### src/rtl/isa_pkg.sv
`default_nettype none
// ----------------------------------------------------------------------------
// Module  : isa_pkg
// Brief   : ISA constants, output FSM states and the long-instruction rule.
// Revision: 1.0
// ----------------------------------------------------------------------------
package isa_pkg;

  localparam int IW_DEF      = 8;
  localparam int OPW_DEF     = 4;
  localparam int FIELD_W_DEF = IW_DEF - OPW_DEF;

  typedef enum logic [0:0] {
    S_EMPTY = 1'b0,
    S_VALID = 1'b1
  } ir_state_e;

  // Only the opcode MSB decides instruction length, so the caller passes that bit.
  function automatic logic is_long(input logic opcode_msb);
    return opcode_msb;
  endfunction

endpackage
`default_nettype wire

### src/rtl/ir_fifo.sv
`default_nettype none
// ----------------------------------------------------------------------------
// Module  : ir_fifo
// Brief   : Prefetch FIFO with pop-1/pop-2 and head/head+1 visibility.
// Revision: 1.0
// ----------------------------------------------------------------------------
module ir_fifo #(
  parameter  int W     = 8,
  parameter  int DEPTH = 4,
  localparam int AW    = $clog2(DEPTH),
  localparam int CW    = AW + 1
) (
  input  logic          CLK,
  input  logic          CLB,
  input  logic          flush_i,
  input  logic          push_i,
  input  logic [W-1:0]  wdata_i,
  input  logic [1:0]    pop_i,
  output logic [W-1:0]  head_o,
  output logic [W-1:0]  head1_o,
  output logic [CW-1:0] count_o
);

  logic [W-1:0]  mem_q [DEPTH];
  logic [AW-1:0] rd_ptr_q, rd_ptr_d;
  logic [AW-1:0] wr_ptr_q, wr_ptr_d;
  logic [CW-1:0] count_q, count_d;
  logic [AW-1:0] rd_nxt;

  assign rd_nxt  = rd_ptr_q + AW'(1);
  assign head_o  = mem_q[rd_ptr_q];
  assign head1_o = mem_q[rd_nxt];
  assign count_o = count_q;

  always_comb begin
    rd_ptr_d = rd_ptr_q;
    wr_ptr_d = wr_ptr_q;
    count_d  = count_q;
    if (flush_i) begin
      rd_ptr_d = '0;
      wr_ptr_d = '0;
      count_d  = '0;
    end else begin
      // Pointers are AW bits wide, so wrap modulo DEPTH is implicit.
      rd_ptr_d = rd_ptr_q + AW'(pop_i);
      wr_ptr_d = wr_ptr_q + AW'(push_i);
      count_d  = count_q + CW'(push_i) - CW'(pop_i);
    end
  end

  always_ff @(posedge CLK or posedge CLB) begin
    if (CLB) begin
      rd_ptr_q <= '0;
      wr_ptr_q <= '0;
      count_q  <= '0;
    end else begin
      rd_ptr_q <= rd_ptr_d;
      wr_ptr_q <= wr_ptr_d;
      count_q  <= count_d;
    end
  end

  always_ff @(posedge CLK) begin
    if (push_i) begin
      mem_q[wr_ptr_q] <= wdata_i;
    end
  end

endmodule
`default_nettype wire

### src/rtl/instr_prefetch_reg.sv
`default_nettype none
// ----------------------------------------------------------------------------
// Module  : instr_prefetch_reg
// Brief   : Instruction register with prefetch queue and two-word instructions.
// Revision: 1.0
// ----------------------------------------------------------------------------
module instr_prefetch_reg
  import isa_pkg::*;
#(
  parameter int IW    = IW_DEF,
  parameter int OPW   = OPW_DEF,
  parameter int DEPTH = 4
) (
  input  logic             CLK,
  input  logic             CLB,
  input  logic             LoadIR,
  input  logic [IW-1:0]    Instruction,
  output logic             IR_Ready,
  input  logic             Flush,
  input  logic             Advance,
  output logic             IRValid,
  output logic [OPW-1:0]   Opcode,
  output logic [IW-OPW-1:0] Immediate,
  output logic [IW-OPW-1:0] RegAddress,
  output logic             IsLong,
  output logic [IW-1:0]    ExtImm
);

  localparam int FW = IW - OPW;
  localparam int CW = $clog2(DEPTH) + 1;

  ir_state_e     state_q, state_d;
  logic [OPW-1:0] opcode_q, opcode_d;
  logic [FW-1:0]  imm_q, imm_d;
  logic           long_q, long_d;
  logic [IW-1:0]  ext_q, ext_d;

  logic [IW-1:0]  head_w, head1_w;
  logic [CW-1:0]  count_w;
  logic           head_long_w, head_ready_w, load_w, push_w;
  logic [1:0]     pop_w;

  assign IR_Ready     = (count_w != CW'(DEPTH));
  assign push_w       = LoadIR && IR_Ready && !Flush;
  assign head_long_w  = is_long(head_w[IW-1]);
  assign head_ready_w = head_long_w ? (count_w >= CW'(2)) : (count_w >= CW'(1));
  assign load_w       = ((state_q == S_EMPTY) || Advance) && head_ready_w;
  assign pop_w        = load_w ? (head_long_w ? 2'd2 : 2'd1) : 2'd0;

  ir_fifo #(
    .W     (IW),
    .DEPTH (DEPTH)
  ) u_fifo (
    .CLK     (CLK),
    .CLB     (CLB),
    .flush_i (Flush),
    .push_i  (push_w),
    .wdata_i (Instruction),
    .pop_i   (pop_w),
    .head_o  (head_w),
    .head1_o (head1_w),
    .count_o (count_w)
  );

  always_comb begin
    state_d  = state_q;
    opcode_d = opcode_q;
    imm_d    = imm_q;
    long_d   = long_q;
    ext_d    = ext_q;
    if (Flush) begin
      state_d  = S_EMPTY;
      opcode_d = '0;
      imm_d    = '0;
      long_d   = 1'b0;
      ext_d    = '0;
    end else if (load_w) begin
      state_d  = S_VALID;
      opcode_d = head_w[IW-1:FW];
      imm_d    = head_w[FW-1:0];
      long_d   = head_long_w;
      ext_d    = head_long_w ? head1_w : '0;
    end else if ((state_q == S_VALID) && Advance) begin
      state_d = S_EMPTY;
    end
  end

  always_ff @(posedge CLK or posedge CLB) begin
    if (CLB) begin
      state_q  <= S_EMPTY;
      opcode_q <= '0;
      imm_q    <= '0;
      long_q   <= 1'b0;
      ext_q    <= '0;
    end else begin
      state_q  <= state_d;
      opcode_q <= opcode_d;
      imm_q    <= imm_d;
      long_q   <= long_d;
      ext_q    <= ext_d;
    end
  end

  assign IRValid    = (state_q == S_VALID);
  assign Opcode     = opcode_q;
  assign Immediate  = imm_q;
  assign RegAddress = imm_q;
  assign IsLong     = long_q;
  assign ExtImm     = ext_q;

endmodule
`default_nettype wire

### config.mk
export PLATFORM = asap7
export DESIGN_NAME = instr_prefetch_reg
export DESIGN_NICKNAME = d
export VERILOG_FILES = /design/src/rtl/isa_pkg.sv /design/src/rtl/ir_fifo.sv /design/src/rtl/instr_prefetch_reg.sv
export SDC_FILE = /design/constraint.sdc
export NUM_CORES = 1
export LEC_CHECK = 0
export BUFFER_PORTS_ARGS = -buffer_cell BUFx2_ASAP7_75t_R
export CORE_MARGIN = 1.2
export CORE_UTILIZATION = 45
export CORNER = WC
export CTS_BUF_LIST = BUFx16f_ASAP7_75t_R
export DETAILED_ROUTE_END_ITERATION = 7
export PLACE_DENSITY = 0.69
export SYNTH_ARGS = -nofsm -noshare
export SYNTH_HDL_FRONTEND = slang
export SYNTH_HIERARCHICAL = 1
export SYNTH_MINIMUM_KEEP_SIZE = 0
export SYNTH_SLANG_ARGS = --single-unit
### constraint.sdc
# times in ps, capacitances in fF
create_clock -name CLK -period 2060 [get_ports CLK]
set_input_delay 412 -clock CLK [delete_from_list [all_inputs] [get_ports CLK]]
set_output_delay 412 -clock CLK [all_outputs]
set_load 0.5 [all_outputs]
==> out/metrics.csv, run 1 <==
metric,value,unit
status,completed,
clock_path_buffers,2,
ys_seq_elements,56,
synth_top_area_share,0.199,
r2r_slack,1187,ps
tns,0,ps
required,2109,ps
clock_latency,58,ps
finalSetupViolCount,0,
syn_area,46.8,um^2
grt_pass1_wl,1350,um
cap_viol_max_count,0,
grt_max_degree,52,
globalRouteTotalUtil,0.0623,
cts_setup_buffers,0,
finClkSkew,3.67,ps
cts-resized-gates,0,
seqCellArea,18.4,um^2
rows,37,
yosys_most_used_dff,DFFHQNx1,
cts_hold_buf,0,
path_clk_slew,18,ps
cts_tree,built,
port_buffers,35,
instances_no_fill,490,
rsz0062_at_grt,no,
cp-start-kind,primary input,
area_growth,9.81,%
fin_crit_sh,0.441,
start_util,0.461,
syn_inst,380,
endpoint_kind,register,
ys_warn_count,33,
worstMarginPinSlew,224,ps
hold_viol_final,0,
power_density,2540,nW/um^2
slew_violations,0,
irDropWorstVdd,0.000832,V
synthTopCellsByArea,"DFFHQNx1 20%, DFFASRHQNx1 19%, AO21x1 10%, OA21x2 7.0%, OA211x2 6.0%",
n_fill_cell,509,
worst-path-buf-inv,2,
die_y,12.6,um
crit_family,simple AND/OR/NAND/NOR gates,
crit_chain,"BUFx2, INVx1, AND3x1, AND3x1, NOR2x1, AO21x2",
place.gp.congestion,0.541,
arrival,957,ps
dp.cells,482,
synth_seq_area_share,0.394,
synth.most_common_cell,INVx1,
dr.pass1.iters,3,
die_w,12.6,um
hp-class,register to register,
cts.sinks,56,
drt_wl_total,817,um
cp_max_fo,24,
antenna_cells,0,
core_area,101,um^2
drc,0,
leakage,591,nW
period_needed,908,ps
fmax,1100,MHz
layout.nets,429,
drtAntennaViolNets,0,
avgSynthCellArea,0.123,um^2
cts_root_buf,BUFx16f,
dp_hpwl,625,um
drtIter0Drc,58,
multi_input_area,22.4,um^2
cpMaxStageDelayCell,AND3x1,
htree_levels,2,
critPathMostFrequentCell,AND3x1,
crit_type,primary input to register,
max_stage_delay,143,ps
grt-ovfl-total,0,
die_area,159,um^2
vias,3210,
wl_per_cell,1.67,um
yosys.area.top_type,DFFHQNx1,
maxSlewHeadroom,0.301,
hold_ws,108,ps
cts-buffers-inserted,5,
drive_gt1_frac,0.313,
grt_pass1_vias,2779,
yosysUniqueCellTypes,29,
via_per_inst,6.55,
ys_async_sr_fraction,0.429,
synth_commonest_cells,"62 x INVx1, 54 x AO21x1, 32 x DFFHQNx1, 32 x OA21x2, 29 x NOR2x1",
ios,36,
[power by group]
group | internal (W) | switching (W)
Combinational | 0.0000312 | 0.0000299
Sequential | 0.0000386 | 0.00000726
Clock | 0.0000136 | 0.00000924
Total | 0.0000834 | 0.0000464
[final timing paths]
check	end	from	cells after the start
min in group asynchronous	u_fifo/rd_ptr_q[1]	CLB	2
hold reg to reg	u_fifo/mem_q[0][0]	u_fifo/mem_q[0][0]	2
max in group asynchronous	Opcode[1]	CLB	2
setup / recovery	u_fifo/mem_q[0][5]	Flush	6
hold / removal	u_fifo/mem_q[0][0]	u_fifo/mem_q[0][0]	2
setup reg to reg	u_fifo/count_o[2]	u_fifo/rd_ptr_q[1]	14
[through the flow]
| stage | total power, W | instance area [um^2] | setup WS, ps | util |
|---|---|---|---|---|
| 5_1_grt | 0.000136 | 51.4 | 1128 | 0.507 |
| 6_report | 0.000130 | 51.4 | 1152 | 0.507 |
| 3_3_place_gp | 0.000108 | 49.6 | 1105 | 0.489 |
| 2_1_floorplan | 0.000103 | 47.8 | 1225 | - |
| 4_1_cts | 0.000131 | 51.4 | 1159 | 0.507 |
| 3_5_place_dp | 0.000108 | 49.6 | 1100 | 0.489 |
[worst min-delay path: stages (launching register included)]
cell      delay (ps)
DFFHQNx1          78
NOR2x1            21
AO21x1            28
[metal layers]
metal  GRT usage  wire length, um  up-vias
M1             -                -     1295
M2         0.163              372     1722
M3         0.112              358      183
M4        0.0194               75       10
M5        0.0114               11        0
M6             0                0        0
M7             0                0        -
[flip-flops by register name (all words and copies together), names as in the netlist]
register and flops:
u_fifo/mem_q 32, ExtImm 8, Immediate 4, Opcode 4, u_fifo/count_o 3, u_fifo/rd_ptr_q 2, u_fifo/wr_ptr_q 2, IRValid 1
[kinds of logic (layout without fill, tap and decap cells)]
| group | count (synthesis) | count (layout) | share of synthesized area |
|---|---|---|---|
| other | 2 | 24 | 0.00187 |
| AO/OA/AOI/OAI | 120 | 120 | 0.255 |
| XOR/XNOR | 6 | 6 | 0.0206 |
| adder cells (fa/ha/maj) | 1 | 1 | 0.00436 |
| buffers and inverters | 95 | 109 | 0.126 |
| AND/OR/NAND/NOR | 100 | 100 | 0.198 |
| flip-flops | 56 | 56 | 0.394 |
[placed cells by master, fill, tap and decap left out, types with 3 or more instances in the layout]
cell	count
AND4x1	8
OA21x2	32
DFFASRHQNx1	24
AND3x1	4
AOI21x1	6
NOR2x1	29
OR2x2	3
DFFHQNx1	32
OR3x1	13
TIEHIx1	24
NAND2x1	18
INVx1	63
XNOR2x2	4
OR4x1	8
AND2x2	8
AND4x2	8
AO21x1	54
BUFx16f	5
BUFx2	37
OA211x2	24
[area by class of cell]
cell class / instances / share of cell area
clock inverters: 3 / 0.00426
tie cells: 24 / 0.0204
repair buffers: 38 / 0.0542
well taps: 74 / 0.0420
inverters: 63 / 0.0542
flip-flops and latches: 56 / 0.359
multi-input cells: 227 / 0.435
clock buffers: 5 / 0.0312
(Power assumes the default switching activity.)
==> run 2, diff against run 1 <==
clock period = 949 ps   (was 2060 ps; I/O delays follow)
==> run 2 against run 1 <==
Net effect: core utilization is 0.27 points higher; non-clock buffer count is 1 higher; sequential power up 120%; flip-flop and latch count is the same; largest power group unchanged; highest routed layer unchanged.
==> out/metrics.csv, run 2 (synthesis results as in run 1) <==
metric,value,unit,change
status,completed,,unchanged
max_stage_delay,135,ps,was 143 ps
grt_pass1_wl,1370,um,was 1350 um
cp-start-kind,register,,was primary input
largest_register_ffs,32,,unchanged
instances_no_fill,491,,was 490
hp-class,register to register,,unchanged
via_per_inst,6.41,,was 6.55
slew_violations,0,,unchanged
port_buffers,35,,unchanged
switchingPower,0.000100,W,was 0.0000464 W
fmax,1340,MHz,
cts.sinks,56,,unchanged
required,972,ps,was 2109 ps
layout_commonest_cell,INVx1,,unchanged
leakage,597,nW,was 591 nW
drtIter0Drc,55,,was 58
power_density,5560,nW/um^2,was 2540 nW/um^2
cts_setup_buffers,0,,unchanged
path_clk_slew,17,ps,was 18 ps
crit_chain,"NAND2x1, OA211x2, AO21x1, INVx1, AOI21x1, OR3x1, INVx1, XNOR2x2, AND2x2, FAx1, XNOR2x2, OR3x1, AOI21x1",,"was BUFx2, INVx1, AND3x1, AND3x1, NOR2x1, AO21x2"
cap_viol_max_count,0,,unchanged
maxSlewHeadroom,0.182,,was 0.301
drtAntennaViolNets,0,,unchanged
regMostFlops,u_fifo/mem_q,,unchanged
crit_type,register to register,,was primary input to register
cts_root_buf,BUFx16f,,unchanged
cts-buffers-inserted,5,,unchanged
endpoint_kind,register,,unchanged
worst_slack,204,ps,was 1152 ps
combPwrFrac,0.467,,was 0.472
fin_crit_sh,0.785,,
cp_max_fo,11,,was 24
place.gp.congestion,0.539,,was 0.541
irDropWorstVdd,0.00266,V,was 0.000832 V
clkPwrFrac,0.188,,was 0.175
cts-resized-gates,0,,unchanged
globalRouteTotalUtil,0.0640,,was 0.0623
dp.cells,483,,was 482
start_util,0.461,,unchanged
hold-path-cell-count,2,,unchanged
crit_family,compound AO/OA/AOI/OAI gates,,was simple AND/OR/NAND/NOR gates
dr.pass1.iters,4,,was 3
finClkSkew,3.83,ps,was 3.67 ps
arrival,768,ps,was 957 ps
vias,3147,,"was 3,210"
n_fill_cell,534,,was 509
hold_viol_final,0,,unchanged
area_growth,10.4,%,was 9.81%
cp.depth,13,,was 6
grt_max_degree,59,,was 52
wl_per_cell,1.66,um,was 1.67 um
seqCellArea,18.4,um^2,unchanged
ios,36,,unchanged
r2r_cells,13,,was 14
p_int,0.000187,W,was 0.0000834 W
swShare,0.349,,was 0.356
multi_input_area,22.4,um^2,unchanged
rows,37,,unchanged
core_area,101,um^2,unchanged
place_worst_setup_slack,201,ps,was 1100 ps
period_needed,745,ps,
mostFrequentLayoutCells,"63 x INVx1, 54 x AO21x1, 38 x BUFx2, 32 x OA21x2, 32 x DFFHQNx1",,"was 63 x INVx1, 54 x AO21x1, 37 x BUFx2, 32 x OA21x2, 32 x DFFHQNx1"
dp_hpwl,619,um,was 625 um
layout.nets,430,,was 429
antenna_cells,0,,unchanged
tns,0,ps,unchanged
cpMaxStageDelayCell,DFFASRHQNx1,,was AND3x1
clock_path_buffers,2,,unchanged
drive_gt1_frac,0.314,,was 0.313
drt_wl_total,817,um,unchanged
grt-ovfl-total,0,,unchanged
finalSetupViolCount,0,,unchanged
clock_latency,57,ps,was 58 ps
die_y,12.6,um,unchanged
grt_pass1_vias,2888,,"was 2,779"
worstMarginPinSlew,262,ps,was 224 ps
cts_hold_buf,0,,unchanged
cts_tree,built,,unchanged
worst-path-buf-inv,2,,unchanged
htree_levels,2,,unchanged
die_w,12.6,um,unchanged
die_area,159,um^2,unchanged
rsz0062_at_grt,no,,unchanged
drc,0,,unchanged
seqPwrFrac,0.345,,was 0.353
## run 2: cell count changes in the layout (fill, tap and decap cells not counted), sizes merged
| cell | before | now |
|---|---|---|
| INV | 66 | 65 |
| BUF | 43 | 45 |
## run 2: metal layers
metal	GRT usage	vias up	routed length (um)
M1	-	1297	-
M2	0.163	1677	368
M3	0.117	161	362
M4	0.0192	12	72
M5	0.0142	0	14
M6	0	0	0
M7	0	-	0
## run 2: area by class of cell
cell class / instances / share of cell area
multi-input combinational: 227 / 0.433
sequential: 56 / 0.357
timing repair buffer: 39 / 0.0553
inverter: 63 / 0.0539
tap: 74 / 0.0418
clock buffer: 6 / 0.0372
tie: 24 / 0.0203
clock inverter: 2 / 0.00198
## run 2: power by group through the flow
stage / combinational (W) / sequential, W / clock (W)
finish: 0.000134 / 0.0000992 / 0.0000541
global route: 0.000142 / 0.000101 / 0.0000562
CTS: 0.000135 / 0.0000993 / 0.0000548
detailed placement: 0.000134 / 0.000101 / 0
global placement: 0.000133 / 0.000100 / 0
floorplan: 0.000126 / 0.0000975 / 0
## run 2: path summary, 6_finish.rpt
path / from / end / slack (ps)
max: u_fifo/rd_ptr_q[0] / u_fifo/count_o[2] / 204
min: u_fifo/mem_q[1][1] / u_fifo/mem_q[1][1] / 109
max reg2reg: u_fifo/rd_ptr_q[0] / u_fifo/count_o[2] / 204
min reg2reg: u_fifo/mem_q[1][1] / u_fifo/mem_q[1][1] / 109
max in group asynchronous: CLB / ExtImm[6] / 717
min in group asynchronous: CLB / u_fifo/count_o[2] / 154
## run 2: tightest hold or removal path: stages (launching register included)
cell,delay [ps]
DFFHQNx1,77
INVx1,17
AO21x1,33
## run 2: through the flow
step	power [W]	instance area, um^2	utilization	hold WS [ps]
floorplan	0.000224	47.8	-	102
detailed placement	0.000235	49.6	0.490	107
CTS	0.000289	51.7	0.509	108
global route	0.000299	51.7	0.509	112
finish	0.000287	51.7	0.509	109
global placement	0.000233	49.6	0.490	107
==> run 3, diff against run 2 <==
PLACE_DENSITY = 0.72   (was 0.69)
clock period = 675 ps   (was 949 ps; I/O delays follow)
==> run 3 against run 2 <==
Net effect: register-to-register slack worse by 170 ps; non-clock buffer count rose by 6; clock-buffer cell count decreased by 1; global-route usage fell by 0.061 points; routed wire length is 0.24% higher; largest cell class unchanged.
==> out/metrics.csv, run 3 (synthesis results as in run 1) <==
metric,value,unit,change
layout.nets,436,,was 430
die_area,159,um^2,unchanged
grt_max_degree,59,,unchanged
worst-path-buf-inv,2,,unchanged
wl_m2,378,um,was 368 um
die_y,12.6,um,unchanged
dr.pass1.iters,3,,was 4
core_area,101,um^2,unchanged
start_util,0.461,,unchanged
fin_crit_sh,0.944,,was 0.785
drive_gt1_frac,0.329,,was 0.314
power_density,7730,nW/um^2,was 5560 nW/um^2
r2r_cells,13,,unchanged
via_per_inst,6.48,,was 6.41
worst_slack,37.6,ps,was 204 ps
place_worst_setup_slack,35.0,ps,was 201 ps
arrival,662,ps,was 768 ps
ios,36,,unchanged
cap_viol_max_count,0,,unchanged
status,completed,,unchanged
required,700,ps,was 972 ps
grt_pass1_vias,3001,,"was 2,888"
drt_wl_total,819,um,was 817 um
mostFrequentLayoutCells,"61 x INVx1, 54 x AO21x1, 44 x BUFx2, 32 x OA21x2, 32 x DFFHQNx1",,"was 63 x INVx1, 54 x AO21x1, 38 x BUFx2, 32 x OA21x2, 32 x DFFHQNx1"
layout_commonest_cell,INVx1,,unchanged
wl_m3,372,um,was 362 um
rsz0062_at_grt,no,,unchanged
period_needed,637,ps,was 745 ps
hp-class,primary input to asynchronous set/reset pin,,was register to register
place.gp.congestion,0.508,,was 0.539
cp-start-kind,register,,unchanged
cts-buffers-inserted,5,,unchanged
worstMarginPinSlew,251,ps,was 262 ps
place_area,50.2,um^2,was 49.6 um^2
wl_per_cell,1.65,um,was 1.66 um
max_stage_delay,112,ps,was 135 ps
cts_tree,built,,unchanged
leakage,605,nW,was 597 nW
crit_type,register to register,,unchanged
drtAntennaViolNets,0,,unchanged
cts_hold_buf,0,,unchanged
tns,0,ps,unchanged
cpMaxStageDelayCell,DFFASRHQNx1,,unchanged
crit_family,simple AND/OR/NAND/NOR gates,,was compound AO/OA/AOI/OAI gates
r2r_slack,38,ps,was 204 ps
irDropWorstVdd,0.00234,V,was 0.00266 V
drc,0,,unchanged
fmax,1570,MHz,was 1340 MHz
cp_max_fo,6,,was 11
startpoint,u_fifo/rd_ptr_q[0],,unchanged
clock_path_buffers,2,,unchanged
fin_util,0.516,,was 0.509
largest_register_ffs,32,,unchanged
dr_wl_m4,57,um,was 72 um
cts_setup_buffers,0,,unchanged
area_growth,11.7,%,was 10.4%
die_w,12.6,um,unchanged
finish.instance_area,52.3,um^2,was 51.7 um^2
vias,3223,,"was 3,147"
grt-ovfl-total,0,,unchanged
endpoint_kind,register,,unchanged
hold_viol_final,0,,unchanged
htree_levels,2,,unchanged
drtIter0Drc,43,,was 55
cts_root_buf,BUFx16f,,unchanged
slew_violations,0,,unchanged
rows,37,,unchanged
cts-resized-gates,0,,unchanged
crit_chain,"NAND2x1, OA211x2, AO21x1, INVx1, AOI21x1, OR3x1, INVx2, XNOR2x2, AND2x4, FAx1, XNOR2x2, OR3x1, AOI21x1",,"was NAND2x1, OA211x2, AO21x1, INVx1, AOI21x1, OR3x1, INVx1, XNOR2x2, AND2x2, FAx1, XNOR2x2, OR3x1, AOI21x1"
dp_hpwl,628,um,was 619 um
antenna_cells,0,,unchanged
maxSlewHeadroom,0.216,,was 0.182
grt_pass1_wl,1390,um,was 1370 um
cts.sinks,56,,unchanged
finalSetupViolCount,0,,unchanged
clock_latency,58,ps,was 57 ps
globalRouteTotalUtil,0.0634,,was 0.0640
crit-reg2reg-capture,u_fifo/count_o[2],,unchanged
regMostFlops,u_fifo/mem_q,,unchanged
port_buffers,35,,unchanged
path_clk_slew,21,ps,was 17 ps
finClkSkew,4.32,ps,was 3.83 ps
rr_startpoint,u_fifo/rd_ptr_q[0],,unchanged
run 3: worst max-delay path by stage:
stage,end,depth (start not counted)
finish,u_fifo/count_o[2],13
global route,u_fifo/count_o[2],13
CTS,u_fifo/count_o[2],13
detailed placement,u_fifo/count_o[2],13
global placement,u_fifo/count_o[2],13
floorplan,u_fifo/count_o[2],14
run 3: per-stage QoR:
step | total power, W | instances | hold slack [ps]
2_1_floorplan | 0.000317 | 402 | 102
3_3_place_gp | 0.000330 | 489 | 107
3_5_place_dp | 0.000333 | 489 | 108
4_1_cts | 0.000406 | 497 | 103
5_1_grt | 0.000421 | 497 | 105
6_report | 0.000404 | 497 | 101
run 3: layout make-up:
class | instances | area, um^2
clock buffer | 5 | 1.60
clock inverter | 3 | 0.539
fill | 525 | 49.1
inverter | 63 | 2.80
multi-input combinational | 227 | 22.4
sequential | 56 | 18.4
tap | 74 | 2.16
tie | 24 | 1.05
timing repair buffer | 45 | 3.30
run 3: layer usage:
metal | track usage | share of wire
M2 | 0.159 | 0.46
M3 | 0.121 | 0.45
M4 | 0.0177 | 0.070
M5 | 0.0114 | 0.012
M6 | 0 | 0
M7 | 0 | 0
run 3: report_power, final:
part	switching, W	internal (W)
Clock	0.0000306	0.0000426
Sequential	0.0000209	0.000118
Combinational	0.0000933	0.0000984
run 3: worst reg2reg max path, stage by stage, from the launching register on:
cell and delay [ps]:
DFFASRHQNx1 112, NAND2x1 20, OA211x2 55, AO21x1 42
INVx1 19, AOI21x1 17, OR3x1 52, INVx2 25
XNOR2x2 62, AND2x4 31, FAx1 34, XNOR2x2 69
OR3x1 48, AOI21x1 18
